File: src/rtl/uart_tx_arbiter_if.sv
//----------------------------------------------------------------------------
// Module      : uart_tx_arbiter_if
// Description : Requester and uart_tx handshake bundle for uart_tx_arbiter.
// Revision    : 1.0 - initial release
//----------------------------------------------------------------------------
`default_nettype none

interface uart_tx_arbiter_if #(
    parameter int NUM_REQ     = 4,
    parameter int DATA_LENGTH = 8
);
    localparam int ID_W = (NUM_REQ > 1) ? $clog2(NUM_REQ) : 1;

    logic [NUM_REQ-1:0]             req_valid;
    logic [NUM_REQ*DATA_LENGTH-1:0] req_data;
    logic [NUM_REQ-1:0]             req_ready;
    logic                           tx_start;
    logic [DATA_LENGTH-1:0]         tx_data;
    logic                           tx_busy;
    logic [ID_W-1:0]                grant_id;
    logic                           grant_valid;
    logic                           timeout_err;

    modport master (
        input  req_valid, req_data, tx_busy,
        output req_ready, tx_start, tx_data, grant_id, grant_valid, timeout_err
    );

    modport slave (
        output req_valid, req_data, tx_busy,
        input  req_ready, tx_start, tx_data, grant_id, grant_valid, timeout_err
    );
endinterface

`default_nettype wire

File: src/rtl/uart_tx_arbiter.sv
//----------------------------------------------------------------------------
// Module      : uart_tx_arbiter
// Description : Round-robin sharing of one uart_tx serializer among NUM_REQ
//               requesters, with start timeout and optional inter-frame gap.
// Revision    : 1.0 - initial release
//----------------------------------------------------------------------------
`default_nettype none

module uart_tx_arbiter #(
    parameter int NUM_REQ       = 4,
    parameter int DATA_LENGTH   = 8,
    parameter int GAP_CYCLES    = 0,
    parameter int START_TIMEOUT = 16
) (
    input  logic              sysclk,
    input  logic              reset,
    uart_tx_arbiter_if.master bus
);
    localparam int ID_W    = (NUM_REQ > 1) ? $clog2(NUM_REQ) : 1;
    localparam int SUM_W   = ID_W + 1;
    localparam int CNT_MAX = (START_TIMEOUT > GAP_CYCLES) ? START_TIMEOUT : GAP_CYCLES;
    localparam int CNT_W   = $clog2(CNT_MAX + 1);

    localparam logic [ID_W-1:0]  LAST_ID  = ID_W'(NUM_REQ - 1);
    localparam logic [CNT_W-1:0] TMO_LAST = CNT_W'(START_TIMEOUT - 1);
    localparam logic [CNT_W-1:0] GAP_LAST = CNT_W'(GAP_CYCLES - 1);

    typedef enum logic [2:0] {
        IDLE      = 3'd0,
        START     = 3'd1,
        WAIT_BUSY = 3'd2,
        WAIT_DONE = 3'd3,
        GAP       = 3'd4
    } state_t;

    state_t                 r_state, w_state_nxt;
    logic [ID_W-1:0]        r_ptr, w_ptr_nxt;
    logic [CNT_W-1:0]       r_cnt, w_cnt_nxt;
    logic [NUM_REQ-1:0]     r_req_ready, w_req_ready_nxt;
    logic                   r_tx_start, w_tx_start_nxt;
    logic [DATA_LENGTH-1:0] r_tx_data, w_tx_data_nxt;
    logic [ID_W-1:0]        r_grant_id, w_grant_id_nxt;
    logic                   r_grant_valid, w_grant_valid_nxt;
    logic                   r_timeout_err, w_timeout_err_nxt;
    logic [ID_W-1:0]        w_win;
    logic                   w_win_found;

    // First requesting index at or after the pointer, wrapping modulo NUM_REQ
    always_comb begin
        logic [SUM_W-1:0] idx;
        w_win       = '0;
        w_win_found = 1'b0;
        idx         = '0;
        for (int k = 0; k < NUM_REQ; k++) begin
            idx = {1'b0, r_ptr} + SUM_W'(k);
            if (idx >= SUM_W'(NUM_REQ)) begin
                idx = idx - SUM_W'(NUM_REQ);
            end
            if (!w_win_found && bus.req_valid[idx[ID_W-1:0]]) begin
                w_win_found = 1'b1;
                w_win       = idx[ID_W-1:0];
            end
        end
    end

    always_comb begin
        w_state_nxt       = r_state;
        w_ptr_nxt         = r_ptr;
        w_cnt_nxt         = r_cnt;
        w_req_ready_nxt   = '0;
        w_tx_start_nxt    = 1'b0;
        w_tx_data_nxt     = r_tx_data;
        w_grant_id_nxt    = r_grant_id;
        w_grant_valid_nxt = r_grant_valid;
        w_timeout_err_nxt = 1'b0;
        case (r_state)
            IDLE: begin
                if (w_win_found) begin
                    w_state_nxt       = START;
                    w_tx_start_nxt    = 1'b1;
                    w_req_ready_nxt   = NUM_REQ'(1) << w_win;
                    w_tx_data_nxt     = bus.req_data[w_win*DATA_LENGTH +: DATA_LENGTH];
                    w_grant_id_nxt    = w_win;
                    w_grant_valid_nxt = 1'b1;
                    w_ptr_nxt         = (w_win == LAST_ID) ? '0 : w_win + ID_W'(1);
                end
            end
            START: begin
                w_state_nxt = WAIT_BUSY;
                w_cnt_nxt   = '0;
            end
            WAIT_BUSY: begin
                if (bus.tx_busy) begin
                    w_state_nxt = WAIT_DONE;
                end else if (r_cnt == TMO_LAST) begin
                    w_timeout_err_nxt = 1'b1;
                    w_grant_valid_nxt = 1'b0;
                    w_cnt_nxt         = '0;
                    w_state_nxt       = (GAP_CYCLES == 0) ? IDLE : GAP;
                end else begin
                    w_cnt_nxt = r_cnt + CNT_W'(1);
                end
            end
            WAIT_DONE: begin
                if (!bus.tx_busy) begin
                    w_grant_valid_nxt = 1'b0;
                    w_cnt_nxt         = '0;
                    w_state_nxt       = (GAP_CYCLES == 0) ? IDLE : GAP;
                end
            end
            GAP: begin
                if (r_cnt == GAP_LAST) begin
                    w_state_nxt = IDLE;
                end else begin
                    w_cnt_nxt = r_cnt + CNT_W'(1);
                end
            end
            default: w_state_nxt = IDLE;
        endcase
    end

    always_ff @(posedge sysclk) begin
        if (reset) begin
            r_state       <= IDLE;
            r_ptr         <= '0;
            r_cnt         <= '0;
            r_req_ready   <= '0;
            r_tx_start    <= 1'b0;
            r_tx_data     <= '0;
            r_grant_id    <= '0;
            r_grant_valid <= 1'b0;
            r_timeout_err <= 1'b0;
        end else begin
            r_state       <= w_state_nxt;
            r_ptr         <= w_ptr_nxt;
            r_cnt         <= w_cnt_nxt;
            r_req_ready   <= w_req_ready_nxt;
            r_tx_start    <= w_tx_start_nxt;
            r_tx_data     <= w_tx_data_nxt;
            r_grant_id    <= w_grant_id_nxt;
            r_grant_valid <= w_grant_valid_nxt;
            r_timeout_err <= w_timeout_err_nxt;
        end
    end

    assign bus.req_ready   = r_req_ready;
    assign bus.tx_start    = r_tx_start;
    assign bus.tx_data     = r_tx_data;
    assign bus.grant_id    = r_grant_id;
    assign bus.grant_valid = r_grant_valid;
    assign bus.timeout_err = r_timeout_err;

endmodule

`default_nettype wire

File: src/flat_wrapper.sv
// flat-port wrapper written by rule: the top's interface ports become plain ports
module uart_tx_arbiter_flat 
#(
    parameter int NUM_REQ       = 4,
    parameter int DATA_LENGTH   = 8,
    parameter int GAP_CYCLES    = 0,
    parameter int START_TIMEOUT = 16
)
  (sysclk, reset, bus_req_valid, bus_req_data, bus_tx_busy, bus_req_ready, bus_tx_start, bus_tx_data, bus_grant_id, bus_grant_valid, bus_timeout_err);
  uart_tx_arbiter_if #(.NUM_REQ(NUM_REQ), .DATA_LENGTH(DATA_LENGTH)) bus_i ();
  input  logic sysclk;
  input  logic reset;
  input wire logic [$bits(bus_i.req_valid)-1:0] bus_req_valid;
  input wire logic [$bits(bus_i.req_data)-1:0] bus_req_data;
  input wire logic [$bits(bus_i.tx_busy)-1:0] bus_tx_busy;
  output wire logic [$bits(bus_i.req_ready)-1:0] bus_req_ready;
  output wire logic [$bits(bus_i.tx_start)-1:0] bus_tx_start;
  output wire logic [$bits(bus_i.tx_data)-1:0] bus_tx_data;
  output wire logic [$bits(bus_i.grant_id)-1:0] bus_grant_id;
  output wire logic [$bits(bus_i.grant_valid)-1:0] bus_grant_valid;
  output wire logic [$bits(bus_i.timeout_err)-1:0] bus_timeout_err;
  assign bus_i.req_valid = bus_req_valid;
  assign bus_i.req_data = bus_req_data;
  assign bus_i.tx_busy = bus_tx_busy;
  assign bus_req_ready = bus_i.req_ready;
  assign bus_tx_start = bus_i.tx_start;
  assign bus_tx_data = bus_i.tx_data;
  assign bus_grant_id = bus_i.grant_id;
  assign bus_grant_valid = bus_i.grant_valid;
  assign bus_timeout_err = bus_i.timeout_err;
  uart_tx_arbiter #(.NUM_REQ(NUM_REQ), .DATA_LENGTH(DATA_LENGTH), .GAP_CYCLES(GAP_CYCLES), .START_TIMEOUT(START_TIMEOUT)) u_core (.sysclk(sysclk), .reset(reset), .bus(bus_i));
endmodule
File: config.mk
export PLATFORM = ihp-sg13g2
export DESIGN_NAME = uart_tx_arbiter_flat
export DESIGN_NICKNAME = d
export VERILOG_FILES = /design/src/rtl/uart_tx_arbiter_if.sv /design/src/rtl/uart_tx_arbiter.sv /design/src/flat_wrapper.sv
export SDC_FILE = /design/constraint.sdc
export NUM_CORES = 1
export LEC_CHECK = 0
export ABC_AREA = 1
export BUFFER_PORTS_ARGS = -buffer_cell sg13g2_buf_2
export CAP_MARGIN = 15
export CORE_UTILIZATION = 44
export CTS_CLUSTER_DIAMETER = 150
export CTS_CLUSTER_SIZE = 4
export DETAILED_ROUTE_END_ITERATION = 8
export GPL_ROUTABILITY_DRIVEN = 0
export HOLD_SLACK_MARGIN = 0.08
export PLACE_DENSITY_LB_ADDON = 0.05
export SLEW_MARGIN = 20
export SYNTH_ARGS = -nofsm -noshare
export SYNTH_HDL_FRONTEND = slang
export SYNTH_SLANG_ARGS = --single-unit
File: constraint.sdc
create_clock -name sysclk -period 1.77 [get_ports sysclk]
set_clock_uncertainty 0.2 [all_clocks]
set_input_delay 0.0885 -clock sysclk [delete_from_list [all_inputs] [get_ports sysclk]]
set_output_delay 0.0885 -clock sysclk [all_outputs]
set_load 0.1 [all_outputs]
==> reports/qor.txt, run 1 <==
status: finished, final reports clean
FMAX: 618.0 MHz
Final setup viols: 0
crit end category: flop
DR vias/cell: 5.066
Layout Nets: 386
dpl cell area: 3647 µm²
placed cells: 303
max-fanout violation count: 0
grt ovf: 0
layout cell share with drive strength beyond 1: 25.36%
CTS max path bufs: 2
Internal: 0.001679 W
DRC Markers: 0
htree depth: 2
Pwr Total: 0.002936 W
# diodes: 0
first-pass GRT wire length: 11.04 mm
crit path DAT: 1.50 ns
Comb pwr share: 54.5%
crit path kind: flop to flop
Final Hold Vio Count: 0
All-Layer GR Usage: 7.266%
Synth Instances: 218
Routed Antenna Nets: 0
I/O pins: 56
CP required: 1.65 ns
register area share after synthesis: 43.33%
Sw Share: 42.81%
Tmin final: 1.618 ns
Pleak: 162.1 nW
Worst Setup Start Kind: flop
routed vias: 1758
Clock Power Share: 8.1%
largest net degree at the start of global routing: 9
# fillers: 327
initial antenna violation count: 0
final core utilization: 67.29%
Yosys warnings: 1
clk slew on worst S/H paths: 0.05 ns
wire per inst: 19.73 µm
Avg Inst Size Synth: 13.48 µm²
worst hold path startpoint: u_core.r_cnt[4]
final instance area: 4333 µm²
die width: 116.7 µm
# Max-Cap Violations: 0
WL final: 6.848 mm
Worst-Margin Slew: 0.2400 ns
Worst Path Max Fanout: 8
fin crit share: 91.42%
Worst R2R Start: u_core.r_ptr[0]
Pins Over Slew Limit: 0
I/O Buffers: 55
Post-Syn Area: 2939 µm²
CTS tree: done
Hold Path Class: flop to flop
vias in the first global route: 1823
worst vdd ir: 0.005610 V
Tapcells: 0
sequential share of power: 37.4%
drt pass-1 iters: 4
Slew HR: 90.43%
sinks on the clock net: 26
Skew-Pair Late Insertion Delay: 0.20 ns
row count: 21
full die area: 13630 µm²
total CTS buffers: 5
Critical path origin: u_core.r_ptr[0]
PwrDens: 677.7 nW/µm²
DRT iter0 DRCs: 93
Die Y: 116.7 µm
Layout Cells excl Fill: 347
CTS Root Cell: buf_4
Final HPWL DP: 4.913 mm
Initial Util: 45.65%
Psw: 0.001257 W
Placeable Area: 6439 µm²
Reg area: 1274 µm²
multi-input logic area: 1390 µm²
Distinct cells, synth: 25
Synth-to-Final Area Change: 47.41%
Yosys reg bits: 26
[final cells by class]
| type | instances | area share (%) |
|---|---|---|
| Multi-Input combinational cell | 157 | 32.08 |
| Sequential cell | 26 | 29.40 |
| Timing Repair Buffer | 105 | 28.60 |
| Tie cell | 26 | 4.355 |
| Inverter | 26 | 3.643 |
| Clock buffer | 5 | 1.675 |
| Clock inverter | 2 | 0.2513 |
[final timing paths]
check | slack [ns] | cells after the start | endpoint
worst max-delay path | 0.15 | 12 | u_core.bus.tx_data[0]
worst min-delay path | 0.08 | 1 | u_core.r_cnt[4]
worst max register to register | 0.15 | 12 | u_core.bus.tx_data[0]
worst min register to register | 0.08 | 1 | u_core.r_cnt[4]
[routing by layer]
| layer | wire, µm | share of wire [%] | vias up | track usage (%) |
|---|---|---|---|---|
| Metal5 | 0 | 0 | - | 0 |
| Metal2 | 3891 | 57 | 766 | 20.34 |
| Metal4 | 243 | 3.5 | 0 | 0 |
| Metal3 | 2713 | 40 | 35 | 10.13 |
| Metal1 | - | - | 957 | - |
[logic make-up (layout without fill, tap and decap cells)]
kind of cell / Yosys count / in the layout / share of synthesized area [%]
AND/OR/NAND/NOR: 139 / 139 / 40.93
buffers and inverters: 34 / 138 / 9.383
flip-flops: 26 / 26 / 43.33
AO/OA/AOI/OAI: 16 / 16 / 5.123
XOR/XNOR: 2 / 2 / 0.9877
other: 1 / 26 / 0.2469
[metrics by stage]
| stage | hold slack, ns | setup slack [ns] | setup TNS [ns] |
|---|---|---|---|
| 6_report | 0.08272 | 0.1519 | 0 |
| 5_1_grt | 0.09733 | -0.006030 | -0.01138 |
| 4_1_cts | 0.08372 | 0.1276 | 0 |
| 3_5_place_dp | 0.03317 | 0.1492 | 0 |
| 3_3_place_gp | 0.03273 | 0.1668 | 0 |
| 2_1_floorplan | -0.05878 | 0.4319 | 0 |
[synth_stat cells]
cell type / count / area (µm²)
a221oi_1: 1 / 14.52
inv_2: 3 / 21.77
nand2_1: 36 / 261.3
a21oi_1: 6 / 54.43
nand2_2: 11 / 119.8
nand2b_1: 12 / 108.9
buf_4: 1 / 14.52
buf_8: 3 / 70.76
inv_4: 2 / 21.77
nor3_1: 5 / 45.36
nor2_1: 16 / 116.1
dfrbpq_1: 26 / 1274
nand4_1: 1 / 10.89
xor2_1: 1 / 14.52
inv_1: 21 / 114.3
nand3_1: 47 / 426.4
xnor2_1: 1 / 14.52
nor4_1: 1 / 10.89
buf_2: 2 / 18.14
buf_1: 2 / 14.52
nand3b_1: 1 / 12.70
nor2b_1: 4 / 36.29
tiehi: 1 / 7.258
nor2_2: 5 / 54.43
o21ai_1: 9 / 81.65
[power by group through the flow]
stage	combinational (W)	clock, W	sequential, W
after detailed placement	0.00152	0	0.00111
after global routing	0.00175	0.000266	0.00111
after global placement	0.00152	0	0.00111
after floorplan	0.000798	0	0.00150
final	0.00160	0.000237	0.00110
after CTS	0.00157	0.000247	0.00110
[worst max-delay path: stages (launching register included)]
cell and delay, ns:
dfrbpq_1 0.22, buf_8 0.10, inv_4 0.04, nand2_1 0.04, nand2_2 0.06, nor2_1 0.11
inv_1 0.06, a21oi_1 0.07, nand3b_1 0.23, buf_2 0.17, nand3_1 0.06, nand3_1 0.08
nand2_1 0.05
[registers in the layout (all words and copies together), names as in the netlist]
signal and count:
u_core.bus.grant_id 2, u_core.r_state 2, u_core.bus.grant_valid 1, u_core.r_cnt 5, u_core.bus.tx_start 1, u_core.r_ptr 2
u_core.bus.tx_data 8, u_core.bus.timeout_err 1, u_core.bus.req_ready 4
[cell usage in the layout (no fill, tap or decap), drive strengths merged]
cell type / synthesis / final
inv: 26 / 28
xor2: 1 / 1
nor4: 1 / 1
buf: 8 / 75
tiehi: 1 / 26
xnor2: 1 / 1
nor2b: 4 / 4
nand2b: 12 / 12
o21ai: 9 / 9
a21oi: 6 / 6
nand3b: 1 / 1
dlygate4sd3: 0 / 35
a221oi: 1 / 1
nand2: 47 / 47
nor3: 5 / 5
nand3: 47 / 47
dfrbpq: 26 / 26
nor2: 21 / 21
nand4: 1 / 1
[repair_timing]
| action | CTS | global route |
|---|---|---|
| setup buffers | 0 | 2 |
| setup endpoints to repair | 0 | 5 |
| resized for setup | 0 | 4 |
| hold buffers | 35 | 0 |
| hold endpoints to repair | 23 | 0 |
Note: power is estimated with default switching activity, not from simulation.
==> inputs of run 2 (changes only) <==
==> constraint.sdc (replaced) <==
create_clock -name sysclk -period 1.5 [get_ports sysclk]
set_clock_uncertainty 0.2 [all_clocks]
set_input_delay 0.075 -clock sysclk [delete_from_list [all_inputs] [get_ports sysclk]]
set_output_delay 0.075 -clock sysclk [all_outputs]
set_load 0.1 [all_outputs]
==> reports/qor.txt, run 2 (synthesized netlist as in run 1, its figures left out) <==
status: finished with violations (was finished, final reports clean)
violated checks: setup timing
sequential share of power: 35.1% (was 37.4%)
DR vias/cell: 5.000 (was 5.066)
Reg2Reg Depth: 11 (was 12)
CTS Root Cell: buf_4 (unchanged)
Internal: 0.002126 W (was 0.001679 W)
fin crit share: 104.5% (was 91.42%)
All-Layer GR Usage: 7.213% (was 7.266%)
crit path DAT: 1.44 ns (was 1.50 ns)
wire per inst: 19.51 µm (was 19.73 µm)
Tapcells: 0 (unchanged)
Layout Cells excl Fill: 363 (was 347)
htree depth: 2 (unchanged)
Worst Setup Start Kind: flop (unchanged)
# Max-Cap Violations: 0 (unchanged)
clk slew on worst S/H paths: 0.05 ns (about the same)
Crit. path cell count: 11 (was 12)
most numerous cell on the critical path: nand2_2
routed vias: 1815 (was 1758)
wire length on Metal4: 264 µm (was 243 µm)
dpl cell area: 3752 µm² (was 3647 µm²)
worst vdd ir: 0.007991 V (was 0.005610 V)
Critical-path top delay cell: dfrbpq_2 (was nand3b_1)
worst-path cell chain: buf_8, xnor2_1, nand2_2, nand2_2, o21ai_1, nand2_2, buf_8, inv_4, nand2b_1, nand3_1, nand3_1 (was buf_8, inv_4, nand2_1, nand2_2, nor2_1, inv_1, a21oi_1, nand3b_1, buf_2, nand3_1, nand3_1, nand2_1)
I/O Buffers: 55 (unchanged)
DRT iter0 DRCs: 78 (was 93)
die width: 116.7 µm (unchanged)
# diodes: 0 (unchanged)
row count: 21 (unchanged)
PwrDens: 811.3 nW/µm² (was 677.7 nW/µm²)
first-pass GRT wire length: 11.08 mm (was 11.04 mm)
max-fanout violation count: 0 (unchanged)
total CTS buffers: 5 (unchanged)
layout cell share with drive strength beyond 1: 31.68% (was 25.36%)
Pins Over Slew Limit: 0 (unchanged)
CTS max path bufs: 2 (unchanged)
Final Hold Vio Count: 0 (unchanged)
Tmin final: 1.567 ns (was 1.618 ns)
Hold Path Depth: 1 (unchanged)
final instance area: 4569 µm² (was 4333 µm²)
Worst-Margin Slew: 0.2195 ns (was 0.2400 ns)
Layout Nets: 402 (was 386)
drt pass-1 iters: 4 (unchanged)
worst hold path startpoint: u_core.r_cnt[4] (unchanged)
Sw Share: 42.65% (was 42.81%)
Metal2 wire length: 4.017 mm (was 3.891 mm)
final core utilization: 70.95% (was 67.29%)
CTS tree: done (unchanged)
Skew-Pair Late Insertion Delay: 0.20 ns (about the same)
Psw: 0.001581 W (was 0.001257 W)
CP delay by family, top: simple AND/OR/NAND/NOR gates (unchanged)
Final HPWL DP: 5.020 mm (was 4.913 mm)
sinks on the clock net: 26 (unchanged)
DRC Markers: 0 (unchanged)
Worst R2R Start: u_core.r_ptr[0] (unchanged)
full die area: 13630 µm² (unchanged)
Hold Path Class: flop to flop (unchanged)
commonest non-fill, non-tap cells in the layout: 61 x buf_2, 47 x nand3_1, 35 x dlygate4sd3_1 (was 57 x buf_2, 47 x nand3_1, 36 x nand2_1)
initial antenna violation count: 0 (unchanged)
WL final: 7.082 mm (was 6.848 mm)
Slew HR: 91.25% (was 90.43%)
largest net degree at the start of global routing: 9 (unchanged)
grt ovf: 0 (unchanged)
Initial Util: 45.65% (unchanged)
Reg2Reg Setup Slack: -0.07 ns (was 0.15 ns)
Comb pwr share: 57.4% (was 54.5%)
Pleak: 147.8 nW (was 162.1 nW)
FMAX: 638.1 MHz (was 618.0 MHz)
Routed Antenna Nets: 0 (unchanged)
Placeable Area: 6439 µm² (unchanged)
placed cells: 316 (was 303)
crit path kind: flop to flop (unchanged)
Largest register FFs: 8 (unchanged)
Buf/Inv on CP: 3 (was 4)
vias in the first global route: 1789 (was 1823)
CP required: 1.38 ns (was 1.65 ns)
Final setup viols: 13 (was 0)
RSZ-0062 raised after global routing: true
Die Y: 116.7 µm (unchanged)
Worst Slack Setup Final: -0.06720 ns (was 0.1519 ns)
CP peak stage delay: 0.20 ns (was 0.23 ns)
Post-Route Setup TNS: -0.5366 ns (was 0 ns)
Clock Power Share: 7.5% (was 8.1%)
Critical path origin: u_core.r_ptr[0] (unchanged)
WL Metal3: 2.800 mm (was 2.713 mm)
crit end category: flop (unchanged)
Worst Path Max Fanout: 8 (unchanged)
I/O pins: 56 (unchanged)
Synth-to-Final Area Change: 55.43% (was 47.41%)
commonest non-fill, non-tap cell in the layout: buf_2 (unchanged)
==> run 2: cell count changes in the layout (fill, tap and decap cells not counted), sizes merged <==
cell  change
buf      +16
==> run 2: per-stage QoR <==
stage               setup slack, ns  hold slack (ns)  power (W)
floorplan                    0.1619         -0.07228   0.002716
global placement          -0.004674          0.02690   0.003181
detailed placement         -0.03664          0.02745   0.003198
CTS                       -0.002940          0.08999   0.003601
global route                -0.1822           0.1125   0.003931
finish                     -0.06720          0.08474   0.003707
==> run 2: metal layers <==
metal	up-vias	global-route usage [%]	part of all wire, %
Metal4	0	0	3.7
Metal3	38	9.741	40
Metal2	785	20.62	57
Metal5	-	0	0
Metal1	992	-	-
==> run 2: what timing repair did <==
item	CTS	global route
gates resized for setup	11	19
hold buffers	35	0
pin swaps	4	20
setup buffers	4	2
setup endpoints to repair	11	16
hold endpoints to repair	22	0
==> run 2: final timing paths <==
path / to
setup reg to reg: u_core.bus.tx_data[4]
hold / removal: u_core.r_cnt[4]
setup / recovery: u_core.bus.tx_data[4]
hold reg to reg: u_core.r_cnt[4]
==> run 2: area by class of cell <==
class / instances / area, µm²
Tie cell: 26 / 188.7
Sequential cell: 26 / 1277
Clock inverter: 2 / 10.89
Timing Repair Buffer: 121 / 1393
Fill cell: 335 / 1871
Multi-Input combinational cell: 157 / 1455
Inverter: 26 / 170.6
Clock buffer: 5 / 72.58
==> run 2: power groups by stage <==
| stage | Combinational (W) | Clock, W | Sequential (W) |
|---|---|---|---|
| floorplan | 0.000942 | 0 | 0.00177 |
| global placement | 0.00187 | 0 | 0.00131 |
| detailed placement | 0.00189 | 0 | 0.00131 |
| CTS | 0.00201 | 0.000286 | 0.00130 |
| global route | 0.00231 | 0.000309 | 0.00132 |
| finish | 0.00213 | 0.000278 | 0.00130 |
==> inputs of run 3 (changes only) <==
--- a/config.mk
+++ b/config.mk
@@ -15,6 +15,7 @@
 export GPL_ROUTABILITY_DRIVEN = 0
 export HOLD_SLACK_MARGIN = 0.08
 export PLACE_DENSITY_LB_ADDON = 0.05
+export SETUP_SLACK_MARGIN = 0.2
 export SLEW_MARGIN = 20
 export SYNTH_ARGS = -nofsm -noshare
 export SYNTH_HDL_FRONTEND = slang
==> constraint.sdc (replaced) <==
create_clock -name sysclk -period 1.4 [get_ports sysclk]
set_clock_uncertainty 0.2 [all_clocks]
set_input_delay 0.07 -clock sysclk [delete_from_list [all_inputs] [get_ports sysclk]]
set_output_delay 0.07 -clock sysclk [all_outputs]
set_load 0.1 [all_outputs]
==> reports/qor.txt, run 3 (synthesized netlist as in run 1, its figures left out) <==
die width: 116.7 µm (unchanged)
Largest register FFs: 8 (unchanged)
Worst Slack Setup Final: -0.1971 ns (was -0.06720 ns)
Worst Setup Start Kind: flop (unchanged)
WL Metal3: 2.997 mm (was 2.800 mm)
I/O pins: 56 (unchanged)
DRT iter0 DRCs: 125 (was 78)
initial antenna violation count: 0 (unchanged)
crit path kind: flop to flop (unchanged)
Placeable Area: 6439 µm² (unchanged)
Pins Over Slew Limit: 0 (unchanged)
Hold WS: -0.1455 ns (was 0.08474 ns)
Skew-Pair Late Insertion Delay: 0.19 ns (was 0.20 ns)
Slew HR: 90.91% (was 91.25%)
fin crit share: 114.1% (was 104.5%)
RSZ-0062 raised after global routing: true (unchanged)
dpl cell area: 3814 µm² (was 3752 µm²)
PwrDens: 944.6 nW/µm² (was 811.3 nW/µm²)
worst vdd ir: 0.02879 V (was 0.007991 V)
# diodes: 0 (unchanged)
sinks on the clock net: 26 (unchanged)
CTS tree: done (unchanged)
drt pass-1 iters: 4 (unchanged)
clk slew on worst S/H paths: 0.05 ns (about the same)
CP required: 1.28 ns (was 1.38 ns)
Worst-Margin Slew: 0.2279 ns (was 0.2195 ns)
Pleak: 142.0 nW (was 147.8 nW)
DRC Markers: 0 (unchanged)
grt ovf: 0 (unchanged)
placed cells: 320 (was 316)
crit path DAT: 1.48 ns (was 1.44 ns)
violated checks: hold timing, setup timing (was setup timing)
full die area: 13630 µm² (unchanged)
Final Hold Vio Count: 8 (was 0)
status: finished with violations (unchanged)
Hold Path Class: primary input to flop (was flop to flop)
commonest non-fill, non-tap cell in the layout: buf_2 (unchanged)
Routed Antenna Nets: 0 (unchanged)
row count: 21 (unchanged)
Worst Path Max Fanout: 4 (was 8)
Post-Route Setup TNS: -2.004 ns (was -0.5366 ns)
FMAX: 626.1 MHz (was 638.1 MHz)
routed vias: 1894 (was 1815)
htree depth: 2 (unchanged)
final instance area: 4952 µm² (was 4569 µm²)
Final HPWL DP: 4.992 mm (was 5.020 mm)
vias in the first global route: 1840 (was 1789)
Layout Cells excl Fill: 374 (was 363)
total CTS buffers: 5 (unchanged)
Final setup viols: 16 (was 13)
wire per inst: 21.09 µm (was 19.51 µm)
largest net degree at the start of global routing: 9 (unchanged)
DR vias/cell: 5.064 (was 5.000)
Layout Nets: 413 (was 402)
CTS Root Cell: buf_4 (unchanged)
Tmin final: 1.597 ns (was 1.567 ns)
WL final: 7.888 mm (was 7.082 mm)
wire length on Metal4: 283 µm (was 264 µm)
max-fanout violation count: 0 (unchanged)
All-Layer GR Usage: 7.341% (was 7.213%)
I/O Buffers: 55 (unchanged)
layout cell share with drive strength beyond 1: 38.24% (was 31.68%)
Die Y: 116.7 µm (unchanged)
Tapcells: 0 (unchanged)
crit end category: flop (unchanged)
# Max-Cap Violations: 0 (unchanged)
Metal2 wire length: 4.607 mm (was 4.017 mm)
CTS max path bufs: 2 (unchanged)
Initial Util: 45.65% (unchanged)
first-pass GRT wire length: 11.31 mm (was 11.08 mm)
Synth-to-Final Area Change: 68.46% (was 55.43%)
commonest non-fill, non-tap cells in the layout: 60 x buf_2, 47 x nand3_1, 34 x dlygate4sd3_1 (was 61 x buf_2, 47 x nand3_1, 35 x dlygate4sd3_1)
run 3: timing repair:
item,CTS,global route
setup endpoints to repair,22,23
hold buffers,34,1
hold endpoints to repair,25,13
gates cloned,0,0
gates resized for setup,29,39
setup buffers,4,9
pin swaps,16,17
run 3: path summary, 6_finish.rpt:
path / slack (ns) / cells after the start / end / from
hold reg to reg: 0.08 / 1 / u_core.r_cnt[4] / u_core.r_cnt[4]
hold / removal: -0.15 / 2 / u_core.r_state[1] / reset
setup / recovery: -0.20 / 14 / u_core.bus.tx_data[0] / u_core.r_ptr[0]
setup reg to reg: -0.20 / 14 / u_core.bus.tx_data[0] / u_core.r_ptr[0]
run 3: routing by layer:
layer / vias up / GRT usage [%] / part of all wire (%)
Metal1: 1015 / - / -
Metal2: 828 / 20.76 / 58
Metal5: - / 0 / 0
Metal3: 51 / 10.08 / 38
Metal4: 0 / 0 / 3.6
run 3: through the flow:
step / total power (W) / util [%] / setup slack, ns
floorplan: 0.002921 / - / 0.06198
global placement: 0.003484 / 59.23 / -0.1104
detailed placement: 0.003498 / 59.23 / -0.1088
CTS: 0.004073 / 71.79 / -0.1128
global route: 0.004922 / 76.89 / -0.2957
finish: 0.004677 / 76.89 / -0.1971
run 3: final cells by class:
type | count | area [µm²]
clock inverters | 2 | 10.89
clock buffers | 5 | 72.58
inverters | 26 | 197.8
multi-input cells | 157 | 1502
repair buffers | 132 | 1702
fillers | 278 | 1488
flip-flops and latches | 26 | 1277
tie cells | 26 | 188.7
run 3: where the power goes:
| group | internal, W | switching [W] |
|---|---|---|
| combinational | 0.00134 | 0.00165 |
| sequential | 0.00132 | 0.0000858 |
| clock | 0.000136 | 0.000153 |
| total | 0.00279 | 0.00189 |
run 3: critical path, stage by stage, from the launching register on:
cell and delay (ns):
dfrbpq_2 0.21, buf_8 0.08, xnor2_1 0.16, nand2_2 0.11, inv_2 0.04, nor2_2 0.04, nand2_2 0.03, nand3_1 0.11
nand2_2 0.07, buf_4 0.11, buf_8 0.08, nand2_2 0.04, nand3_1 0.06, nand3_1 0.10, nand2_1 0.05
